Note: the PDK is modified. The flow below ran on ASAP7 with modified .lib files, in which the cells' delays, pin capacitances and power were randomly rescaled. The results are therefore not those of the original ASAP7. The other PDK files (.lef, .gds, wire RC) are unchanged.

[config.mk]
export PLATFORM = asap7
export DESIGN_NAME = leaf_task_dispatcher
export DESIGN_NICKNAME = d
export VERILOG_FILES = /design/src/rtl/leaf_dispatch_pkg.sv /design/src/rtl/dispatch_fifo.sv /design/src/rtl/leaf_task_dispatcher.sv
export SDC_FILE = /design/constraint.sdc
export NUM_CORES = 1
export LEC_CHECK = 0
export BC_NLDM_LIB_FILES = /design/modified/asap7sc7p5t_AO_RVT_FF_nldm_211120.lib /design/modified/asap7sc7p5t_INVBUF_RVT_FF_nldm_220122.lib /design/modified/asap7sc7p5t_OA_RVT_FF_nldm_211120.lib /design/modified/asap7sc7p5t_SIMPLE_RVT_FF_nldm_211120.lib /design/modified/asap7sc7p5t_SEQ_RVT_FF_nldm_220123.lib
export BUFFER_PORTS_ARGS = -buffer_cell BUFx2_ASAP7_75t_R
export CAP_MARGIN = 5
export CELL_PAD_IN_SITES_DETAIL_PLACEMENT = 0
export CELL_PAD_IN_SITES_GLOBAL_PLACEMENT = 1
export CORE_ASPECT_RATIO = 2
export CORE_UTILIZATION = 45
export CORNER = BC
export DETAILED_ROUTE_END_ITERATION = 6
export GPL_TIMING_DRIVEN = 1
export PLACE_DENSITY_LB_ADDON = 0.1
export SLEW_MARGIN = 20
export SYNTH_ARGS = -nofsm -noshare
export SYNTH_HDL_FRONTEND = slang
export SYNTH_SLANG_ARGS = --single-unit
export TNS_END_PERCENT = 5
[constraint.sdc]
# times in ps, capacitances in fF
create_clock -name clk -period 210 [get_ports clk]
set_input_delay 10.5 -clock clk [delete_from_list [all_inputs] [get_ports clk]]
set_output_delay 10.5 -clock clk [all_outputs]
set_load 5 [all_outputs]
[src/rtl/leaf_dispatch_pkg.sv]
// Shared types and constants for the leaf task dispatcher.
// Optional dispatch statistics are enabled with LEAF_DISPATCH_STATS_EN.
package leaf_dispatch_pkg;

    localparam int NUM_LEAVES_DEF = 5;
    localparam int LEAF_IDX_W     = $clog2(NUM_LEAVES_DEF);

    typedef logic [LEAF_IDX_W-1:0] leaf_idx_t;

    localparam logic [15:0] CNT_SAT = 16'hFFFF;

    typedef enum logic {
        IDLE,
        OFFER
    } state_t;

endpackage

[src/rtl/dispatch_fifo.sv]
// Small synchronous FIFO; head is the oldest entry, valid while not empty.
// Pointers carry one wrap bit so full and empty are told apart.
module dispatch_fifo
    import leaf_dispatch_pkg::*;
#(
    parameter int DATA_W     = 32,
    parameter int FIFO_DEPTH = 4
) (
    input  logic              clk,
    input  logic              rst_n,
    input  logic              push,
    input  logic              pop,
    input  logic [DATA_W-1:0] wdata,
    output logic [DATA_W-1:0] head,
    output logic              full,
    output logic              empty
);

    localparam int AW = $clog2(FIFO_DEPTH);

    logic [AW:0]       wr_ptr;
    logic [AW:0]       rd_ptr;
    logic [DATA_W-1:0] mem [FIFO_DEPTH];

    always_ff @(posedge clk or negedge rst_n) begin
        if (!rst_n) begin
            wr_ptr <= '0;
            rd_ptr <= '0;
        end else begin
            if (push) wr_ptr <= wr_ptr + (AW+1)'(1);
            if (pop)  rd_ptr <= rd_ptr + (AW+1)'(1);
        end
    end

    always_ff @(posedge clk) begin
        if (push) mem[wr_ptr[AW-1:0]] <= wdata;
    end

    assign empty = (wr_ptr == rd_ptr);
    assign full  = (wr_ptr[AW] != rd_ptr[AW]) &&
                   (wr_ptr[AW-1:0] == rd_ptr[AW-1:0]);
    assign head  = mem[rd_ptr[AW-1:0]];

endmodule

[src/rtl/leaf_task_dispatcher.sv]
// Round-robin, credit-limited task feeder for a five-leaf fan-out node.
// LEAF_DISPATCH_STATS_EN enables the saturating dispatch_count.
module leaf_task_dispatcher
    import leaf_dispatch_pkg::*;
#(
    parameter int NUM_LEAVES      = 5,
    parameter int DATA_W          = 32,
    parameter int FIFO_DEPTH      = 4,
    parameter int MAX_OUTSTANDING = 3
) (
    input  logic                  clk,
    input  logic                  rst_n,
    input  logic                  in_valid,
    output logic                  in_ready,
    input  logic [DATA_W-1:0]     in_data,
    output logic [NUM_LEAVES-1:0] out_valid,
    input  logic [NUM_LEAVES-1:0] out_ready,
    output logic [DATA_W-1:0]     out_data,
    input  logic [NUM_LEAVES-1:0] done,
    output logic                  busy,
    output logic                  err,
    output logic [15:0]           dispatch_count
);

    localparam int CW = $clog2(MAX_OUTSTANDING + 1);

    state_t                state, state_d;
    leaf_idx_t             tgt, tgt_d, rr, sel;
    logic                  found, load, xfer;
    logic                  fifo_full, fifo_empty, push;
    logic [DATA_W-1:0]     head;
    logic [CW-1:0]         cnt [NUM_LEAVES];
    logic [NUM_LEAVES-1:0] elig, nonzero;

    assign push     = in_valid && !fifo_full;
    assign in_ready = !fifo_full;
    assign xfer     = (state == OFFER) && out_ready[tgt];

    dispatch_fifo #(
        .DATA_W     (DATA_W),
        .FIFO_DEPTH (FIFO_DEPTH)
    ) u_fifo (
        .clk   (clk),
        .rst_n (rst_n),
        .push  (push),
        .pop   (xfer),
        .wdata (in_data),
        .head  (head),
        .full  (fifo_full),
        .empty (fifo_empty)
    );

    always_comb begin
        for (int i = 0; i < NUM_LEAVES; i++) begin
            elig[i]    = cnt[i] < CW'(MAX_OUTSTANDING);
            nonzero[i] = cnt[i] != '0;
        end
    end

    // Scan downward so the last hit is the first eligible leaf from rr.
    always_comb begin
        int idx;
        found = 1'b0;
        sel   = rr;
        for (int k = NUM_LEAVES - 1; k >= 0; k--) begin
            idx = (int'(rr) + k) % NUM_LEAVES;
            if (elig[idx]) begin
                found = 1'b1;
                sel   = leaf_idx_t'(idx);
            end
        end
    end

    always_comb begin
        state_d = state;
        tgt_d   = tgt;
        load    = 1'b0;
        unique case (state)
            IDLE: begin
                if (!fifo_empty && found) begin
                    state_d = OFFER;
                    tgt_d   = sel;
                    load    = 1'b1;
                end
            end
            OFFER: begin
                if (out_ready[tgt]) state_d = IDLE;
            end
            default: state_d = IDLE;
        endcase
    end

    always_ff @(posedge clk or negedge rst_n) begin
        if (!rst_n) begin
            state     <= IDLE;
            tgt       <= '0;
            rr        <= '0;
            out_valid <= '0;
            out_data  <= '0;
        end else begin
            state <= state_d;
            tgt   <= tgt_d;
            if (load) begin
                out_valid <= NUM_LEAVES'(1) << sel;
                out_data  <= head;
            end else if (xfer) begin
                out_valid <= '0;
            end
            if (xfer) begin
                rr <= (tgt == leaf_idx_t'(NUM_LEAVES - 1)) ?
                      '0 : tgt + leaf_idx_t'(1);
            end
        end
    end

    always_ff @(posedge clk or negedge rst_n) begin
        if (!rst_n) begin
            for (int i = 0; i < NUM_LEAVES; i++) cnt[i] <= '0;
            err  <= 1'b0;
            busy <= 1'b0;
        end else begin
            for (int i = 0; i < NUM_LEAVES; i++) begin
                if (xfer && tgt == leaf_idx_t'(i) && !(done[i] && nonzero[i]))
                    cnt[i] <= cnt[i] + CW'(1);
                else if (done[i] && nonzero[i] && !(xfer && tgt == leaf_idx_t'(i)))
                    cnt[i] <= cnt[i] - CW'(1);
            end
            if (|(done & ~nonzero)) err <= 1'b1;
            busy <= !fifo_empty || (|nonzero);
        end
    end

`ifdef LEAF_DISPATCH_STATS_EN
    logic [15:0] dcnt;

    always_ff @(posedge clk or negedge rst_n) begin
        if (!rst_n)
            dcnt <= '0;
        else if (xfer && dcnt != CNT_SAT)
            dcnt <= dcnt + 16'd1;
    end

    assign dispatch_count = dcnt;
`else
    assign dispatch_count = 16'd0;
`endif

endmodule

[asap7_excerpts/config.mk]
# From asap7/config.mk (excerpt)
# A value set with ?= is a default, which the design's own settings replace.
export DONT_USE_CELLS          = *x1p*_ASAP7* *xp*_ASAP7*
export DONT_USE_CELLS          += SDF* ICG*
export IO_PLACER_H             ?= M4
export IO_PLACER_V             ?= M5
export PLACE_DENSITY ?= 0.60
export MIN_ROUTING_LAYER       ?= M2
export MIN_CLK_ROUTING_LAYER   ?= M4
export MAX_ROUTING_LAYER       ?= M7
[asap7_excerpts/tech.lef]
# From asap7/lef/asap7_tech_1x_201209.lef (excerpt)
LAYER M2
  TYPE ROUTING ;
  DIRECTION HORIZONTAL ;
  WIDTH 0.018 ;
  PITCH 0.045 0.036 ;
END M2
LAYER M3
  TYPE ROUTING ;
  DIRECTION VERTICAL ;
  PITCH 0.036 ;
  WIDTH 0.018 ;
END M3
LAYER M4
  TYPE ROUTING ;
  DIRECTION HORIZONTAL ;
  PITCH 0.048 ;
  WIDTH 0.024 ;
END M4
LAYER M5
  TYPE ROUTING ;
  DIRECTION VERTICAL ;
  PITCH 0.048 ;
  WIDTH 0.024 ;
END M5
LAYER M6
  TYPE ROUTING ;
  DIRECTION HORIZONTAL ;
  PITCH 0.064 ;
  WIDTH 0.032 ;
END M6
LAYER M7
  TYPE ROUTING ;
  DIRECTION VERTICAL ;
  PITCH 0.064 ;
  WIDTH 0.032 ;
  TYPE ROUTING ;
  DIRECTION VERTICAL ;
END M7
# From asap7/lef/asap7sc7p5t_28_R_1x_220121a.lef (excerpt)
SITE asap7sc7p5t
  CLASS CORE ;
  SIZE 0.054 BY 0.270 ;
END asap7sc7p5t
[asap7_excerpts/setRC.tcl]
# From asap7/setRC.tcl (excerpt)
# Resistance in kohm and capacitance in fF, per um of wire. Final timing uses extracted values instead.
set_layer_rc -layer M2 -resistance 4.62311E-02 -capacitance 1.84542E-01
set_layer_rc -layer M3 -resistance 3.63251E-02 -capacitance 1.53955E-01
set_layer_rc -layer M4 -resistance 2.03083E-02 -capacitance 1.89434E-01
set_layer_rc -layer M5 -resistance 1.93005E-02 -capacitance 1.71593E-01
set_layer_rc -layer M6 -resistance 1.18619E-02 -capacitance 1.76146E-01
set_layer_rc -layer M7 -resistance 1.25311E-02 -capacitance 1.47030E-01
set_wire_rc -signal -resistance 3.23151E-02 -capacitance 1.73323E-01
set_wire_rc -clock -resistance 5.13971E-02 -capacitance 1.44549E-01
[asap7_excerpts/modified/cells.lib]
/* modified .lib (not the original values) */
/* Excerpt of the modified library that the flow read. It holds, for a selection of cell families,
   the type with the most instances after synthesis of the first run. It also covers part of the
   worst setup path after synthesis of the first run. Some of that path's arcs have their delay
   table, with only the index points near the path's slews and loads. Where several tables fit an
   arc's edges, the slowest sets its delay; tables that set no delay on this path are left out.
   Further tables are examples, with their first few index points only. All files have the units and
   conditions of the first. Other cells, attributes and tables are omitted. */
/* /design/modified/asap7sc7p5t_AO_RVT_FF_nldm_211120.lib (modified) */
library (asap7sc7p5t_AO_RVT_FF_nldm_211120) {
  delay_model : table_lookup;
  capacitive_load_unit (1,ff);
  leakage_power_unit : "1pW";
  time_unit : "1ps";
  voltage_unit : "1V";
  input_threshold_pct_fall : 50;
  input_threshold_pct_rise : 50;
  nom_voltage : 0.77;
  output_threshold_pct_fall : 50;
  output_threshold_pct_rise : 50;
  slew_lower_threshold_pct_fall : 10;
  slew_lower_threshold_pct_rise : 10;
  slew_upper_threshold_pct_fall : 90;
  slew_upper_threshold_pct_rise : 90;
  lu_table_template (delay_template_7x7_x1) {
    variable_1 : input_net_transition;
    variable_2 : total_output_net_capacitance;
  }
  power_lut_template (power_template_7x7_x1) {
    variable_1 : input_transition_time;
    variable_2 : total_output_net_capacitance;
  }
  cell (AO21x1_ASAP7_75t_R) {
    area : 0.08748;
    leakage_power () {
      value : 155.009;
    }
    pin (Y) {
      direction : output;
      function : "(A1 * A2) + (B)";
      internal_power () {
        related_pin : "B";
        when : "(!A1 * !A2)";
        rise_power (power_template_7x7_x1) {
          index_1 ("5, 10, 20");
          index_2 ("0.72, 1.44");
          values ( \
            "0.123317, 0.129119", \
            "0.117396, 0.12217", \
            "0.113929, 0.118256" \
          );
        }
      }
    }
    pin (A1) {
      direction : input;
      capacitance : 0.694409;
    }
    pin (A2) {
      direction : input;
      capacitance : 0.710274;
    }
    pin (B) {
      direction : input;
      capacitance : 0.710599;
    }
  }
  cell (AOI22x1_ASAP7_75t_R) {
    area : 0.1458;
    pin (Y) {
      direction : output;
      function : "(!A1 * !B1) + (!A1 * !B2) + (!A2 * !B1) + (!A2 * !B2)";
      timing () {
        related_pin : "B2";
        timing_sense : negative_unate;
        timing_type : combinational;
        when : "(!A1 * !A2 * B1)";
        cell_fall (delay_template_7x7_x1) {
          index_1 ("20, 40, 80");
          index_2 ("2.88, 5.76, 11.52");
          values ( \
            "11.4773, 15.5537, 23.5509", \
            "14.6261, 19.6024, 28.0049", \
            "18.606, 25.1988, 35.8373" \
          );
        }
      }
    }
    pin (A1) {
      direction : input;
      capacitance : 1.34278;
    }
    pin (A2) {
      direction : input;
      capacitance : 1.49516;
    }
    pin (B1) {
      direction : input;
      capacitance : 1.23557;
    }
    pin (B2) {
      direction : input;
      capacitance : 1.39839;
    }
  }
}
/* /design/modified/asap7sc7p5t_INVBUF_RVT_FF_nldm_220122.lib (modified) */
library (asap7sc7p5t_INVBUF_RVT_FF_nldm_211120) {
  lu_table_template (delay_template_7x7_x1) {
    variable_1 : input_net_transition;
    variable_2 : total_output_net_capacitance;
  }
  cell (BUFx2_ASAP7_75t_R) {
    area : 0.0729;
    leakage_power () {
      value : 155.692;
    }
    pin (Y) {
      direction : output;
      function : "A";
    }
    pin (A) {
      direction : input;
      capacitance : 0.8194;
    }
  }
  cell (BUFx6f_ASAP7_75t_R) {
    area : 0.1458;
    pin (Y) {
      direction : output;
      function : "A";
      timing () {
        related_pin : "A";
        timing_sense : positive_unate;
        timing_type : combinational;
        cell_rise (delay_template_7x7_x1) {
          index_1 ("10, 20, 40");
          index_2 ("5.76, 11.52");
          values ( \
            "10.4006, 12.4973", \
            "12.2401, 14.3458", \
            "14.7753, 16.9338" \
          );
        }
      }
    }
    pin (A) {
      direction : input;
      capacitance : 1.89309;
    }
  }
  cell (INVx1_ASAP7_75t_R) {
    area : 0.04374;
    leakage_power () {
      value : 63.6016;
    }
    pin (Y) {
      direction : output;
      function : "!A";
      timing () {
        related_pin : "A";
        timing_sense : negative_unate;
        timing_type : combinational;
        cell_rise (delay_template_7x7_x1) {
          index_1 ("5, 10");
          index_2 ("0.72, 1.44");
          values ( \
            "2.83143, 3.90805", \
            "3.63719, 4.82483" \
          );
        }
      }
    }
    pin (A) {
      direction : input;
      capacitance : 0.64953;
    }
  }
}
/* /design/modified/asap7sc7p5t_OA_RVT_FF_nldm_211120.lib (modified) */
library (asap7sc7p5t_OA_RVT_FF_nldm_211120) {
  lu_table_template (delay_template_7x7_x1) {
    variable_1 : input_net_transition;
    variable_2 : total_output_net_capacitance;
  }
  cell (OA21x2_ASAP7_75t_R) {
    area : 0.10206;
    leakage_power () {
      value : 153.911;
    }
    pin (Y) {
      direction : output;
      function : "(A1 * B) + (A2 * B)";
    }
    pin (A1) {
      direction : input;
      capacitance : 0.828598;
    }
    pin (A2) {
      direction : input;
      capacitance : 0.868977;
    }
    pin (B) {
      direction : input;
      capacitance : 0.85267;
    }
  }
  cell (OAI21x1_ASAP7_75t_R) {
    area : 0.11664;
    pin (Y) {
      direction : output;
      function : "(!A1 * !A2) + (!B)";
      timing () {
        related_pin : "A2";
        timing_sense : negative_unate;
        timing_type : combinational;
        cell_fall (delay_template_7x7_x1) {
          index_1 ("5, 10, 20");
          index_2 ("5.76, 11.52");
          values ( \
            "8.63423, 14.7165", \
            "9.18448, 15.2614", \
            "10.2603, 16.341" \
          );
        }
      }
    }
    pin (A1) {
      direction : input;
      capacitance : 1.66054;
    }
    pin (A2) {
      direction : input;
      capacitance : 1.44575;
    }
    pin (B) {
      direction : input;
      capacitance : 1.84771;
    }
  }
}
/* /design/modified/asap7sc7p5t_SIMPLE_RVT_FF_nldm_211120.lib (modified) */
library (asap7sc7p5t_SIMPLE_RVT_FF_nldm_250407) {
  lu_table_template (delay_template_7x7) {
    variable_1 : input_net_transition;
    variable_2 : total_output_net_capacitance;
  }
  power_lut_template (power_template_7x7) {
    variable_1 : input_transition_time;
    variable_2 : total_output_net_capacitance;
  }
  cell (AND2x2_ASAP7_75t_R) {
    area : 0.08748;
    cell_leakage_power : 145.309;
    leakage_power () {
      value : 145.309;
    }
    pin (Y) {
      direction : output;
      function : "(A * B)";
    }
    pin (A) {
      direction : input;
      capacitance : 0.520285;
    }
    pin (B) {
      direction : input;
      capacitance : 0.53085;
    }
  }
  cell (AND3x1_ASAP7_75t_R) {
    area : 0.08748;
    pin (Y) {
      direction : output;
      function : "(A * B * C)";
      timing () {
        related_pin : "A";
        timing_sense : positive_unate;
        timing_type : combinational;
        cell_rise (delay_template_7x7) {
          index_1 ("5, 10, 20");
          index_2 ("2.88, 5.76");
          values ( \
            "20.5504, 27.665", \
            "21.669, 28.7948", \
            "23.9487, 31.0704" \
          );
        }
      }
    }
    pin (A) {
      direction : input;
      capacitance : 0.601056;
    }
    pin (B) {
      direction : input;
      capacitance : 0.563451;
    }
    pin (C) {
      direction : input;
      capacitance : 0.593784;
    }
  }
  cell (MAJx2_ASAP7_75t_R) {
    area : 0.13122;
    cell_leakage_power : 150.917;
    leakage_power () {
      value : 150.917;
    }
    pin (Y) {
      direction : output;
      function : "(A * B) + (A * C) + (B * C)";
      timing () {
        related_pin : "A";
        timing_sense : positive_unate;
        timing_type : combinational;
        cell_rise (delay_template_7x7) {
          index_1 ("5, 10, 20");
          index_2 ("1.44, 2.88");
          values ( \
            "10.0475, 11.602", \
            "10.9207, 12.4728", \
            "12.6481, 14.1956" \
          );
        }
      }
    }
    pin (A) {
      direction : input;
      capacitance : 0.838313;
    }
    pin (B) {
      direction : input;
      capacitance : 1.58839;
    }
    pin (C) {
      direction : input;
      capacitance : 1.36787;
    }
  }
  cell (NAND2x1_ASAP7_75t_R) {
    area : 0.08748;
    cell_leakage_power : 118.297;
    leakage_power () {
      value : 118.297;
    }
    pin (Y) {
      direction : output;
      function : "(!A) + (!B)";
    }
    pin (A) {
      direction : input;
      capacitance : 1.19767;
    }
    pin (B) {
      direction : input;
      capacitance : 1.19941;
    }
  }
  cell (NAND3x1_ASAP7_75t_R) {
    area : 0.16038;
    pin (Y) {
      direction : output;
      function : "(!A) + (!B) + (!C)";
      timing () {
        related_pin : "C";
        timing_sense : negative_unate;
        timing_type : combinational;
        cell_rise (delay_template_7x7) {
          index_1 ("10, 20");
          index_2 ("2.88, 5.76, 11.52");
          values ( \
            "10.2048, 14.4879, 22.9213", \
            "12.0935, 16.383, 24.8269" \
          );
        }
      }
    }
    pin (A) {
      direction : input;
      capacitance : 1.57695;
    }
    pin (B) {
      direction : input;
      capacitance : 1.53398;
    }
    pin (C) {
      direction : input;
      capacitance : 1.48009;
    }
  }
  cell (NOR2x1_ASAP7_75t_R) {
    area : 0.08748;
    cell_leakage_power : 43.5793;
    leakage_power () {
      value : 43.5793;
    }
    pin (Y) {
      direction : output;
      function : "(!A * !B)";
      timing () {
        related_pin : "A";
        timing_sense : negative_unate;
        timing_type : combinational;
        cell_rise (delay_template_7x7) {
          index_1 ("5, 10, 20");
          index_2 ("0.72, 1.44, 2.88");
          values ( \
            "4.25595, 5.44087, 7.75843", \
            "5.02041, 6.24315, 8.57231", \
            "6.00528, 7.46313, 10.0512" \
          );
        }
      }
      internal_power () {
        related_pin : "B";
        rise_power (power_template_7x7) {
          index_1 ("5, 10, 20");
          index_2 ("0.72, 1.44, 2.88");
          values ( \
            "0.402116, 0.411409, 0.418883", \
            "0.391784, 0.399491, 0.409647", \
            "0.389958, 0.393869, 0.400346" \
          );
        }
      }
    }
    pin (A) {
      direction : input;
      capacitance : 1.06765;
    }
    pin (B) {
      direction : input;
      capacitance : 1.08211;
    }
  }
  cell (OR3x1_ASAP7_75t_R) {
    area : 0.08748;
    cell_leakage_power : 85.9119;
    leakage_power () {
      value : 85.9119;
    }
    pin (Y) {
      direction : output;
      function : "(A) + (B) + (C)";
      timing () {
        related_pin : "A";
        timing_sense : positive_unate;
        timing_type : combinational;
        cell_rise (delay_template_7x7) {
          index_1 ("5, 10, 20");
          index_2 ("0.72, 1.44, 2.88");
          values ( \
            "6.19103, 7.48098, 9.8988", \
            "7.06316, 8.35475, 10.7772", \
            "8.25443, 9.56462, 12.0202" \
          );
        }
      }
    }
    pin (A) {
      direction : input;
      capacitance : 0.614473;
    }
    pin (B) {
      direction : input;
      capacitance : 0.576396;
    }
    pin (C) {
      direction : input;
      capacitance : 0.607492;
    }
  }
  cell (TIEHIx1_ASAP7_75t_R) {
    area : 0.04374;
    cell_leakage_power : 1.32321;
    leakage_power () {
      value : 1.32321;
    }
    pin (H) {
      direction : output;
      function : "1";
    }
  }
  cell (XNOR2x2_ASAP7_75t_R) {
    area : 0.16038;
    cell_leakage_power : 148.19;
    leakage_power () {
      value : 148.19;
    }
    pin (Y) {
      direction : output;
      function : "(A * B) + (!A * !B)";
      timing () {
        related_pin : "A";
        timing_sense : non_unate;
        timing_type : combinational;
        cell_rise (delay_template_7x7) {
          index_1 ("5, 10, 20");
          index_2 ("1.44, 2.88, 5.76");
          values ( \
            "11.8191, 13.1115, 15.4319", \
            "12.4777, 13.7732, 16.0912", \
            "13.6304, 14.9242, 17.2482" \
          );
        }
      }
    }
    pin (A) {
      direction : input;
      capacitance : 1.2554;
    }
    pin (B) {
      direction : input;
      capacitance : 1.17663;
    }
  }
}
/* /design/modified/asap7sc7p5t_SEQ_RVT_FF_nldm_220123.lib (modified) */
library (asap7sc7p5t_SEQ_RVT_FF_nldm_220123) {
  lu_table_template (delay_template_7x7) {
    variable_1 : input_net_transition;
    variable_2 : total_output_net_capacitance;
  }
  power_lut_template (passive_power_template_7x1) {
    variable_1 : input_transition_time;
  }
  cell (DFFASRHQNx1_ASAP7_75t_R) {
    area : 0.37908;
    pin (QN) {
      direction : output;
      function : "IQN";
      timing () {
        related_pin : "CLK";
        timing_sense : non_unate;
        timing_type : rising_edge;
        cell_rise (delay_template_7x7) {
          index_1 ("5, 10");
          index_2 ("5.76, 11.52");
          values ( \
            "43.1072, 55.7837", \
            "44.2822, 56.9872" \
          );
        }
      }
    }
    pin (CLK) {
      direction : input;
      capacitance : 0.664161;
    }
    pin (D) {
      direction : input;
      capacitance : 0.822926;
    }
    pin (RESETN) {
      direction : input;
      capacitance : 1.05984;
    }
    pin (SETN) {
      direction : input;
      capacitance : 1.53709;
    }
    ff (IQN,IQNN) {
      clear : "!SETN";
      clocked_on : "CLK";
      next_state : "!D";
      preset : "!RESETN";
    }
  }
  cell (DFFHQNx1_ASAP7_75t_R) {
    area : 0.2916;
    leakage_power () {
      value : 277.284;
    }
    pin (QN) {
      direction : output;
      function : "IQN";
    }
    pin (CLK) {
      direction : input;
      capacitance : 0.689053;
      internal_power () {
        when : "(!D * !QN)";
        fall_power (passive_power_template_7x1) {
          index_1 ("5, 10");
          values ( \
            "0.437963, 0.434428" \
          );
        }
      }
    }
    pin (D) {
      direction : input;
      capacitance : 0.820182;
    }
    ff (IQN,IQNN) {
      clocked_on : "CLK";
      next_state : "!D";
    }
  }
}
The following results are with the modified .lib, not the original.
# [Use of the excerpt's cells after synthesis of the first run]
[synth_cells_by_type] cell="AO21x1" count=203 area_um2=17.758
[synth_cells_by_type] cell="NOR2x1" count=169 area_um2=14.784
[synth_cells_by_type] cell="INVx1" count=134 area_um2=5.861
[synth_cells_by_type] cell="DFFHQNx1" count=128 area_um2=37.325
[synth_cells_by_type] cell="NAND2x1" count=82 area_um2=7.173
[synth_cells_by_type] cell="BUFx2" count=65 area_um2=4.738
[synth_cells_by_type] cell="DFFASRHQNx1" count=62 area_um2=23.503
[synth_cells_by_type] cell="OA21x2" count=50 area_um2=5.103
[synth_cells_by_type] cell="OR3x1" count=24 area_um2=2.100
[synth_cells_by_type] cell="AND2x2" count=14 area_um2=1.225
[synth_cells_by_type] cell="AND3x1" count=11 area_um2=0.962
[synth_cells_by_type] cell="XNOR2x2" count=9 area_um2=1.443
[synth_cells_by_type] cell="OAI21x1" count=7 area_um2=0.816
[synth_cells_by_type] cell="NAND3x1" count=2 area_um2=0.321
[synth_cells_by_type] cell="BUFx6f" count=2 area_um2=0.292
[synth_cells_by_type] cell="AOI22x1" count=1 area_um2=0.146
[synth_cells_by_type] cell="MAJx2" count=1 area_um2=0.131
[synth_cells_by_type] cell="TIEHIx1" count=1 area_um2=0.044
[synth_cells_by_type] cell="other types (27)" count=133 area_um2=16.519
[synth_cells_by_type] cell="total" count=1098 area_um2=140.245

# [Slew, load and delay along the worst setup path after synthesis of the first run]
# Ideal clock, no wire load.
[synth_launch] path_kind="flip-flop to flip-flop" launch_clock_arrival_ps=0.0
[synth_arcs] cell="DFFASRHQNx1" pins="CLK->QN" edges="rise->rise" input_slew_ps=0.0 load_fF=6.51 arc_delay_ps=43.6 out_arrival_ps=43.6
[synth_arcs] cell="BUFx6f" pins="A->Y" edges="rise->rise" input_slew_ps=37.0 load_fF=9.41 arc_delay_ps=15.8 out_arrival_ps=59.3
[synth_arcs] cell="AND3x1" pins="A->Y" edges="rise->rise" input_slew_ps=9.8 load_fF=3.26 arc_delay_ps=22.6 out_arrival_ps=81.9
[synth_arcs] cell="AOI22x1" pins="B2->Y" edges="rise->fall" input_slew_ps=21.0 load_fF=4.03 arc_delay_ps=13.3 out_arrival_ps=95.2
[synth_arcs] cell="NAND3x1" pins="C->Y" edges="fall->rise" input_slew_ps=19.2 load_fF=3.93 arc_delay_ps=13.5 out_arrival_ps=108.7
[synth_arcs] cell="OAI21x1" pins="A2->Y" edges="rise->fall" input_slew_ps=19.0 load_fF=5.92 arc_delay_ps=10.3 out_arrival_ps=119.0
[synth_arcs] cell="AO31x2" pins="A2->Y" edges="fall->fall" input_slew_ps=16.6 load_fF=8.77 arc_delay_ps=18.3 out_arrival_ps=137.4
[synth_arcs] cell="BUFx2" pins="A->Y" edges="fall->fall" input_slew_ps=17.0 load_fF=9.77 arc_delay_ps=20.2 out_arrival_ps=157.6
[synth_arcs] cell="NAND2x1" pins="B->Y" edges="fall->rise" input_slew_ps=19.5 load_fF=0.85 arc_delay_ps=5.7 out_arrival_ps=163.3
[synth_arcs] cell="OA21x2" pins="B->Y" edges="rise->rise" input_slew_ps=6.9 load_fF=0.82 arc_delay_ps=8.2 out_arrival_ps=171.5
[synth_path_end] arrival_time_ps=171.5 t_required_ps=198.9 path_slack_ps=27.4

The following results are with the modified .lib, not the original.
==> results.md, run 1 <==
* Status: complete, no violations
* Fin nets at around 1500
* P_leak at about 160 nW
* Netlist cell types at 45
* Total global routing overflow at 0
* Full die area at roughly 390 sq um
* Crit path DAT at approximately 240 ps
* Setup-failing EPs final at 0
* Area fraction in and, or, nand and nor cells after synthesis at 20.8%
* Slew at the pin with the worst max-slew slack at between 200 and 250 ps
* Mapped Area at 140 sq um
* Final Hold Viols at 0
* DR iter-0 viols at roughly 180
* Mapped Avg Cell Area at about 0.13 sq um
* Root Driver: BUFx8
* Unrepaired setup endpoints after global routing: false
* Adder-Cell Fraction of Synth Area at less than 1%
* Pwr dens at 46300 nW/um^2
* Filler instances at roughly 1700
* Core area at roughly 310 sq um
* Die height at between 20 and 30 um
* Detailed-placement wirelength estimate at 1790 um
* CTS tree: done
* Largest net degree at the start of global routing at 107
* DRT antenna net count at 0
* Worst slack, placed at between 8 and 9 ps
* Area Overhead vs Synth at 25.8%
* Total wire length at around 2800 um
* Critical Path Fanout Max at 16
* Compound-Gate Fraction of Synth Area at 24.7%
* Peak VDD IR at around 0.018 V
* Crit share post-route at a little over nine tenths
* Clock Tree Buf Depth at 2
* Starting Density at between 40% and 50%
* Share of post-route cells with drive strength above 1 at between 30 and 40%
* Commonest cells after routing, fill and taps aside: BUFx2 (284), AO21x1 (203), NOR2x1 (169)
* Number of antenna diodes at 0
* Total number of vias at approximately 10000
* Setup CP Type: reg -> reg
* TNS Setup at 0 ps
* Num CTS Buffers at 17
* Synth top area share at between 20% and 30%
* Num rows at 92
* Residual DRC count at 0
* Global Route Usage Sum at between 8 and 9%
* Top FF cell, synth: DFFHQNx1
* Main combinational cell family by area after synthesis: compound AO/OA/AOI/OAI gates
* Cells after DPL at approximately 1400
* Data required time of the worst path at approximately 250 ps
* DRT Pass-1 Iters at 4
* Ranking of synthesized cells by area: DFFHQNx1 (27%), DFFASRHQNx1 (17%), AO21x1 (13%), NOR2x1 (11%), NAND2x1 (5.1%)
* FF+latch count, synth at 190
* Xor and xnor fraction of the mapped netlist area at 2.07%
* Util after Layout at between 50% and 60%
* Io pins at 101
* Vias per Instance at approximately 6.1
* FF/Latch Area at roughly 61 sq um
* Sequential fraction of the synthesis area at between 40% and 50%
* Hold slack final at approximately 3.6 ps
* Clk sinks at between 150 and 200
* GPL Wtd Cong at around 0.53
* Synth Warn # at 1
* H-tree depth at 4
* M2 WL at roughly 1200 um
* M4 WL at between 150 and 200 um
* Area used by multi-input combinational logic at about 67 sq um
* Skew final at roughly 7.6 ps
* FFs w/ async S/R, synth at 32.6%
* Clock-pin slew on the worst setup and hold paths at between 10 and 15 ps
* Startpoint types: flop
* Pins over their slew limit at 0
* Final WS setup at between 4 and 5 ps
* Wire length on M3 at 1380 um
* Count of non-filler cells in the finished layout at about 1600
* Global-route wire length before repair at 4490 um
* Worst-Skew Late Latency at 52 ps
* Largest area contributor in the netlist: DFFHQNx1
* Worst rel slew slack at between 20 and 30%
* Number of global-route vias before repair at roughly 9600
* Routed len/inst at ~1.7 um
* Fmax at between 4 and 5 GHz
* Critical Path End Type: flop
* Syn Inst Count at around 1100
* Max Cap Viol at 0
* Commonest non-fill, non-tap cell in the layout: BUFx2
* IO buf count at 84
* Chip Width at 14.5 um
* Crit path time final at about 210 ps
* Worst hold path type: in -> reg
registers in the layout (all words and copies together), names as in the netlist:
name and count:
busy 1, u_fifo.mem 128, cnt 10, u_fifo.rd_ptr 3
state 1, err 1, rr 3, out_data 32
out_valid 5, tgt 3, u_fifo.wr_ptr 3
critical path, stage by stage (launching register included):
cell and delay, ps:
DFFASRHQNx1 43, BUFx6f 16, NOR2x2 9, NAND2x2 7, AO21x1 9, AND4x1 23, AOI211x1 19, AO31x2 20
BUFx6f 15, NAND2x1 6, OA21x2 8
per-stage QoR:
stage	power, W	instance area [sq um]
finish	0.00818	176
global route	0.00852	176
CTS	0.00809	175
detailed placement	0.00658	152
global placement	0.00655	152
floorplan	0.00608	144
cell type report:
cell class / count / share of cell area (%)
clock inverters: 12 / 1.31
clock buffers: 20 / 3.34
well taps: 184 / 3.04
multi-input cells: 688 / 38.1
tie cells: 78 / 1.93
flip-flops and latches: 190 / 34.5
repair buffers: 329 / 14.5
inverters: 135 / 3.35
metal layers:
metal  vias to the layer above  track usage (%)  part of all wire, %
M7                           -                0                    0
M6                           0                0                    0
M5                           0             2.08                  1.9
M4                          46             2.62                  6.8
M3                         357             17.9                   50
M2                        5464             20.0                   42
M1                        4187                -                    -
power by group:
| group | internal [W] | switching (W) |
|---|---|---|
| Sequential | 0.00154 | 0.000560 |
| Combinational | 0.00208 | 0.00269 |
| Clock | 0.000517 | 0.000787 |
| Total | 0.00414 | 0.00404 |
logic make-up (layout without fill, tap and decap cells):
group	Yosys count	count (layout)
AOI/OAI and AO/OA	342	343
and+or+nand+nor	326	326
DFF	190	190
adders and majority gates	1	1
other	2	78
xor gates and xnor gates	18	18
buffers and inverters	219	496
cells in the mapped netlist, types with 7 or more instances:
cell type and n:
XNOR2x2 9, OA21x2 50, INVx1 134, DFFASRHQNx1 62, OR3x1 24, AND2x2 14
XOR2x2 8, AND3x1 11, AOI21x1 10, OR2x2 10, AO21x1 203, BUFx2 65
NOR2x1 169, NAND2x1 82, OAI21x1 7, DFFHQNx1 128, OA211x2 42, BUFx3 16
path summary, 6_finish.rpt:
check	start	endpoint	slack [ps]	depth (start not counted)
setup / recovery	rr[1]	out_data[31]	4	10
hold / removal	in_data[3]	u_fifo.mem[2][3]	4	6
setup reg to reg	rr[1]	out_data[31]	4	10
hold reg to reg	u_fifo.mem[1][16]	u_fifo.mem[1][16]	32	2
max in group asynchronous	rst_n	out_data[28]	170	5
min in group asynchronous	rst_n	cnt[8]	5	5
repair_timing:
item / CTS / global route
setup buffers: 0 / 8
hold buffers: 199 / 1
resized for setup: 0 / 9
endpoints found under the hold margin: 175 / 3
setup endpoints to repair: 0 / 33
No activity file was read; power rests on OpenSTA's default activity.
==> run 2: changes to the inputs <==
clock period = 231 ps   (was 210 ps; I/O delays follow)
The following results are with the modified .lib, not the original.
==> run 2 against run 1 <==
  * Non-clock buffer count fell by 30
  * Final area fell by 2.0%
  * Highest routed layer unchanged
  * Power fell by 11%
  * Hold slack got worse by 3.2 ps
  * Routed wire length fell by 3.5%
  * Largest cell class unchanged
==> results.md, run 2 (synthesis results as in run 1) <==
* Total number of vias at 9741 (-3.1%)
* Fmax at 4.48 GHz (-7.9%)
* GR peak layer: M2
* Critical path's largest stage delay at 52 ps (+8 ps)
* Critical Path End Type: flop
* Num CTS Buffers at 17 (unchanged)
* DRT antenna net count at 0 (unchanged)
* Final WS setup at 7.81 ps (+3.46 ps)
* Max reg flops at 128 (unchanged)
* Crit path DAT at 260 ps (+17 ps)
* HP Start: in_data[14]
* Worst-Skew Late Latency at 53 ps (about the same)
* Critical Path Fanout Max at 13 (-3)
* DRT Pass-1 Iters at 3 (-1)
* CTS tree: done
* Starting Density at 45.5% (unchanged)
* TNS Setup at 0 ps (unchanged)
* M2 GRT Util at 19.3% (-0.62 points)
* Num rows at 92 (unchanged)
* CP Buf/Inv Count at 1 (-1)
* Vias per Instance at 6.07 (-1.2%)
* Worst hold path type: in -> reg
* Final Hold Viols at 0 (unchanged)
* M3 Use GR at 18.0% (+0.099 points)
* Hold slack final at 0.362 ps (-3.22 ps)
* Total wire length at 2690 um (-3.5%)
* Full die area at 391 sq um (unchanged)
* Share of post-route cells with drive strength above 1 at 33.9% (-1.7 points)
* Total global routing overflow at 0 (unchanged)
* Setup CP Type: reg -> reg
* Data required time of the worst path at 268 ps (+20 ps)
* Worst R2R Start: rr[1]
* Unrepaired setup endpoints after global routing: false
* Commonest cells after routing, fill and taps aside: BUFx2 (275), AO21x1 (203), NOR2x1 (169)
* Clock Tree Buf Depth at 2 (unchanged)
* Global-route wire length before repair at 4400 um (-2.1%)
* Status: complete, no violations
* Skew final at 8.13 ps (+0.553 ps)
* Pins over their slew limit at 0 (unchanged)
* CP max stage cell: DFFASRHQNx1
* Clock-pin slew on the worst setup and hold paths at 10 ps (about the same)
* Peak VDD IR at 0.0133 V (-25%)
* Fin nets at 1453 (-2.1%)
* Detailed-placement wirelength estimate at 1730 um (-3.1%)
* Filler instances at 1674 (-0.060%)
* Root Driver: BUFx8
* GPL Wtd Cong at 0.527 (-1.0%)
* Die height at 27.0 um (unchanged)
* Clk sinks at 190 (unchanged)
* IO buf count at 84 (unchanged)
* CP cell instances: INVx1, AND3x1, AOI22x1, NAND3x1, OAI21x1, AO31x2, AOI211x1, AO32x1
* Routed len/inst at 1.67 um (-1.6%)
* Core area at 309 sq um (unchanged)
* Setup-failing EPs final at 0 (unchanged)
* H-tree depth at 4 (unchanged)
* Util after Layout at 56.1% (-1.1 points)
* Number of antenna diodes at 0 (unchanged)
* GR Util M4 at 2.50% (-0.12 points)
* Global Route Usage Sum at 8.60% (-0.13 points)
* Chip Width at 14.5 um (unchanged)
* Residual DRC count at 0 (unchanged)
* Io pins at 101 (unchanged)
* P_leak at 158 nW (-3.5%)
* Slew at the pin with the worst max-slew slack at 144 ps (-82.8 ps)
* Pwr dens at 41900 nW/um^2 (-9.5%)
* Commonest non-fill, non-tap cell in the layout: BUFx2
* Crit path time final at 223 ps (+17.5 ps)
* Setup bufs post-CTS at 0 (unchanged)
* Worst rel slew slack at 55.1% (+26 points)
* Area Overhead vs Synth at 23.4%
* DR iter-0 viols at 209 (+17%)
* Startpoint types: flop
* Number of global-route vias before repair at 9243 (-3.3%)
* CP delay by family, top: compound AO/OA/AOI/OAI gates
* Worst slack, placed at 15.9 ps (+7.43 ps)
* Largest net degree at the start of global routing at 102 (-4.7%)
* Critical path origin: rr[1]
* Crit share post-route at 96.6% (-1.3 points)
* Max Cap Viol at 0 (unchanged)
run 2: worst min-delay path, stage by stage:
cell	delay (ps)
BUFx2	8
BUFx2	9
BUFx2	9
BUFx2	11
AO21x1	11
run 2: cell type report:
cell class	count	area [sq um]	share of cell area [%]
Clock buffer	23	6.24	3.61
Sequential cell	190	60.8	35.2
Timing Repair Buffer	299	22.7	13.1
Inverter	135	5.92	3.42
Tap cell	184	5.37	3.10
Clock inverter	8	1.62	0.935
Multi-Input combinational cell	687	66.9	38.7
Tie cell	78	3.41	1.97
run 2: final timing paths:
kind | end | depth (start not counted) | slack [ps]
worst max register to register | out_valid[1] | 8 | 8
worst min-delay path | u_fifo.mem[0][14] | 5 | 0.4
min in group asynchronous | out_data[0] | 5 | 3
worst min register to register | u_fifo.mem[1][16] | 2 | 32
worst max-delay path | out_valid[1] | 8 | 8
max in group asynchronous | out_data[31] | 5 | 194
run 2: per-stage QoR:
stage | cell area (sq um) | total power [W] | instances
global route | 173 | 0.00757 | 1604
floorplan | 144 | 0.00552 | 1174
finish | 173 | 0.00726 | 1604
detailed placement | 151 | 0.00596 | 1383
global placement | 151 | 0.00594 | 1383
CTS | 173 | 0.00729 | 1603
run 2: metal layers:
layer  wire (um)  vias to the layer above
M4           178                       50
M7             0                        -
M1             -                     4119
M2          1100                     5231
M3          1350                      341
M6             0                        0
M5            49                        0
run 2: power by group:
group	internal [W]	total, W	switching [W]	leakage, nW
combinational	0.00181	0.00419	0.00238	95.0
clock	0.000478	0.00114	0.000665	12.5
sequential	0.00140	0.00192	0.000516	50.0
total	0.00369	0.00726	0.00356	158
run 2: repair_timing:
item	in CTS	in global routing
hold buffers	189	1
hold endpoints to repair	173	3
gates resized for setup	0	0
==> run 3: changes to the inputs <==
CORE_UTILIZATION = 43   (was 45)
clock period = 180 ps   (was 231 ps; I/O delays follow)
The following results are with the modified .lib, not the original.
==> run 3 against run 2 <==
  * The flow now finishes with violations (setup timing)
  * Final area grew 3.5%
  * Core utilization shrank 0.72 points
  * Via count grew 5.3%
  * Clock power grew 27%
  * Clock skew shrank 0.072 ps
  * Combinational power grew 39%
  * First-iteration DRC count grew 21%
  * Cell count grew 4.1%
  * Non-clock buffer count grew 61
  * Critical path depth grew 3
  * Routed wire length grew 13%
==> results.md, run 3 (synthesis results as in run 1) <==
* Worst-Skew Late Latency at 53 ps (about the same)
* P_leak at 170 nW (+8.2%)
* Total global routing overflow at 0 (unchanged)
* Worst hold path type: in -> reg
* H-tree depth at 4 (unchanged)
* Die height at 27.5 um (+2.1%)
* Number of global-route vias before repair at 9889 (+7.0%)
* Net switching power at 0.00477 W (+34%)
* Io pins at 101 (unchanged)
* Crit path time final at 191 ps (-32.3 ps)
* Worst slack, placed at -5.59 ps (-21.5 ps)
* Crit path DAT at 227 ps (-33 ps)
* Routed len/inst at 1.82 um (+8.8%)
* Worst r2r path cells at 11 (+3)
* Slew at the pin with the worst max-slew slack at 195 ps (+51.3 ps)
* Global Route Usage Sum at 9.28% (+0.67 points)
* Share of post-route cells with drive strength above 1 at 36.8% (+3.0 points)
* Startpoint types: flop
* CP cell instances: BUFx3, BUFx6f, OR3x1, AO21x1, AND4x1, AOI211x1, AO31x2, BUFx6f, BUFx6f, NAND2x1, OA21x2
* Skew final at 8.06 ps (-0.0716 ps)
* Max reg flops at 128 (unchanged)
* Critical Path End Type: flop
* M2 WL at 1060 um (-4.2%)
* DR iter-0 viols at 252 (+21%)
* Root Driver: BUFx8
* CP Buf/Inv Count at 4 (+3)
* Residual DRC count at 0 (unchanged)
* Commonest cells after routing, fill and taps aside: BUFx2 (273), AO21x1 (203), NOR2x1 (168)
* Starting Density at 43.4% (-2.1 points)
* DRT antenna net count at 0 (unchanged)
* Combinational Power Share at 60.2% (+2.4 points)
* Hold slack final at 1.64 ps (+1.28 ps)
* Worst rel slew slack at 39.1% (-16 points)
* Max Cap Viol at 0 (unchanged)
* DRT Pass-1 Iters at 4 (+1)
* Num CTS Buffers at 17 (unchanged)
* Data required time of the worst path at 216 ps (-52 ps)
* Pwr dens at 54100 nW/um^2 (+29%)
* Critical path's largest stage delay at 31 ps (-21 ps)
* Setup-failing EPs final at 40 (+40)
* Status: finished with violations
* Pins over their slew limit at 0 (unchanged)
* Commonest non-fill, non-tap cell in the layout: BUFx2
* Largest net degree at the start of global routing at 131 (+28%)
* Vias per Instance at 6.14 (+1.1%)
* Number of cells on the critical path at 11 (+3)
* M4 WL at 170 um (-4.5%)
* Failing checks: setup timing
* TNS Setup at -285 ps (-285 ps)
* Detailed-placement wirelength estimate at 2130 um (+23%)
* CP max stage cell: DFFASRHQNx1
* Wire length on M3 at 1700 um (+26%)
* Final WS setup at -10.9 ps (-18.7 ps)
* Sequential Power Share at 24.8% (-1.7 points)
* Full die area at 407 sq um (+4.2%)
* Critical path origin: rr[1]
* Crit share post-route at 106% (+9.4 points)
* IO buf count at 84 (unchanged)
* Critical Path Most Common Cell: BUFx6f
* Global-route wire length before repair at 4800 um (+9.2%)
* Worst R2R Start: rr[1]
* GPL Wtd Cong at 0.600 (+14%)
* Core area at 323 sq um (+4.8%)
* Peak VDD IR at 0.0200 V (+51%)
* CP delay by family, top: buffers and inverters
* Setup CP Type: reg -> reg
* Total wire length at 3040 um (+13%)
* Fmax at 5.24 GHz (+17%)
* P_int at 0.00493 W (+33%)
* Chip Width at 14.8 um (+2.0%)
* Total number of vias at 10255 (+5.3%)
* Clk sinks at 190 (unchanged)
* Critical Path Fanout Max at 14 (+1)
* Final Hold Viols at 0 (unchanged)
* Switch share at 49.2% (+0.078 points)
* Clock Tree Buf Depth at 2 (unchanged)
* Number of antenna diodes at 0 (unchanged)
* Util after Layout at 55.4% (-0.72 points)
* CTS tree: done
* R2R Path End: out_data[3]
* Unrepaired setup endpoints after global routing: true
* Setup crit end: out_data[3]
* Reg2reg setup slack at -11 ps (-19 ps)
* Area Overhead vs Synth at 27.7%
* Clock share of power at 14.9% (-0.9 points)
* Num rows at 94 (+2.2%)
* Fin nets at 1514 (+4.2%)
* Tot Pwr at 0.00970 W (+34%)
* Clock-pin slew on the worst setup and hold paths at 14 ps (+4 ps)
[run 3: cell count changes in the layout (fill, tap and decap cells not counted), sizes merged]
| cell | before | now |
|---|---|---|
| BUF | 322 | 381 |
| INV | 139 | 145 |
| CKINVDC | 4 | 1 |
[run 3: routing by layer]
metal  part of all wire, %  vias to the layer above  global-route usage [%]
M1                       -                     4242                       -
M2                      35                     5563                    17.8
M3                      56                      378                    21.8
M4                     5.6                       72                    2.21
M5                     3.5                        0                    2.87
M6                       0                        0                       0
M7                       0                        -                       0
[run 3: cell type report]
| cell class | count | area (sq um) |
|---|---|---|
| Multi-Input combinational cell | 687 | 67.0 |
| Timing Repair Buffer | 360 | 29.2 |
| Inverter | 135 | 5.95 |
| Clock buffer | 21 | 5.89 |
| Clock inverter | 11 | 1.28 |
| Sequential cell | 190 | 60.8 |
| Tie cell | 78 | 3.41 |
| Fill cell | 1860 | 144 |
| Tap cell | 188 | 5.48 |
[run 3: power groups by stage]
stage	Combinational (W)	Clock (W)	Sequential, W
after floorplan	0.00469	0	0.00241
after global routing	0.00612	0.00151	0.00245
after CTS	0.00585	0.00147	0.00242
after global placement	0.00562	0	0.00243
final	0.00584	0.00145	0.00241
after detailed placement	0.00564	0	0.00243
[run 3: repair_timing]
action,4_1_cts,5_1_grt
hold endpoints to repair,187,0
setup buffers,4,0
endpoints found under the setup margin,40,43
pin swaps,3,2
gates resized for setup,4,5
hold buffers,189,0
[run 3: worst reg2reg max path: cells and delay by family (launching register included)]
kind	cells	stage delay, ps
AND/OR/NAND/NOR	3	42
buffers and inverters	4	55
flip-flops	1	31
AO/OA/AOI/OAI	4	49
[run 3: worst min-delay path by stage]
stage | from | cells after the start | to | slack [ps]
global placement | rst_n | 1 | out_valid[0] | 19
floorplan | rst_n | 0 | busy | -4
detailed placement | rst_n | 1 | out_valid[0] | 19
CTS | in_data[26] | 6 | u_fifo.mem[1][26] | 0.2
finish | in_data[26] | 6 | u_fifo.mem[1][26] | 2
global route | in_data[2] | 6 | u_fifo.mem[0][2] | 2
[run 3: stage by stage]
stage | area [sq um] | cells
2_1_floorplan | 144 | 1174
3_3_place_gp | 157 | 1445
3_5_place_dp | 157 | 1445
4_1_cts | 179 | 1670
5_1_grt | 179 | 1670
6_report | 179 | 1670
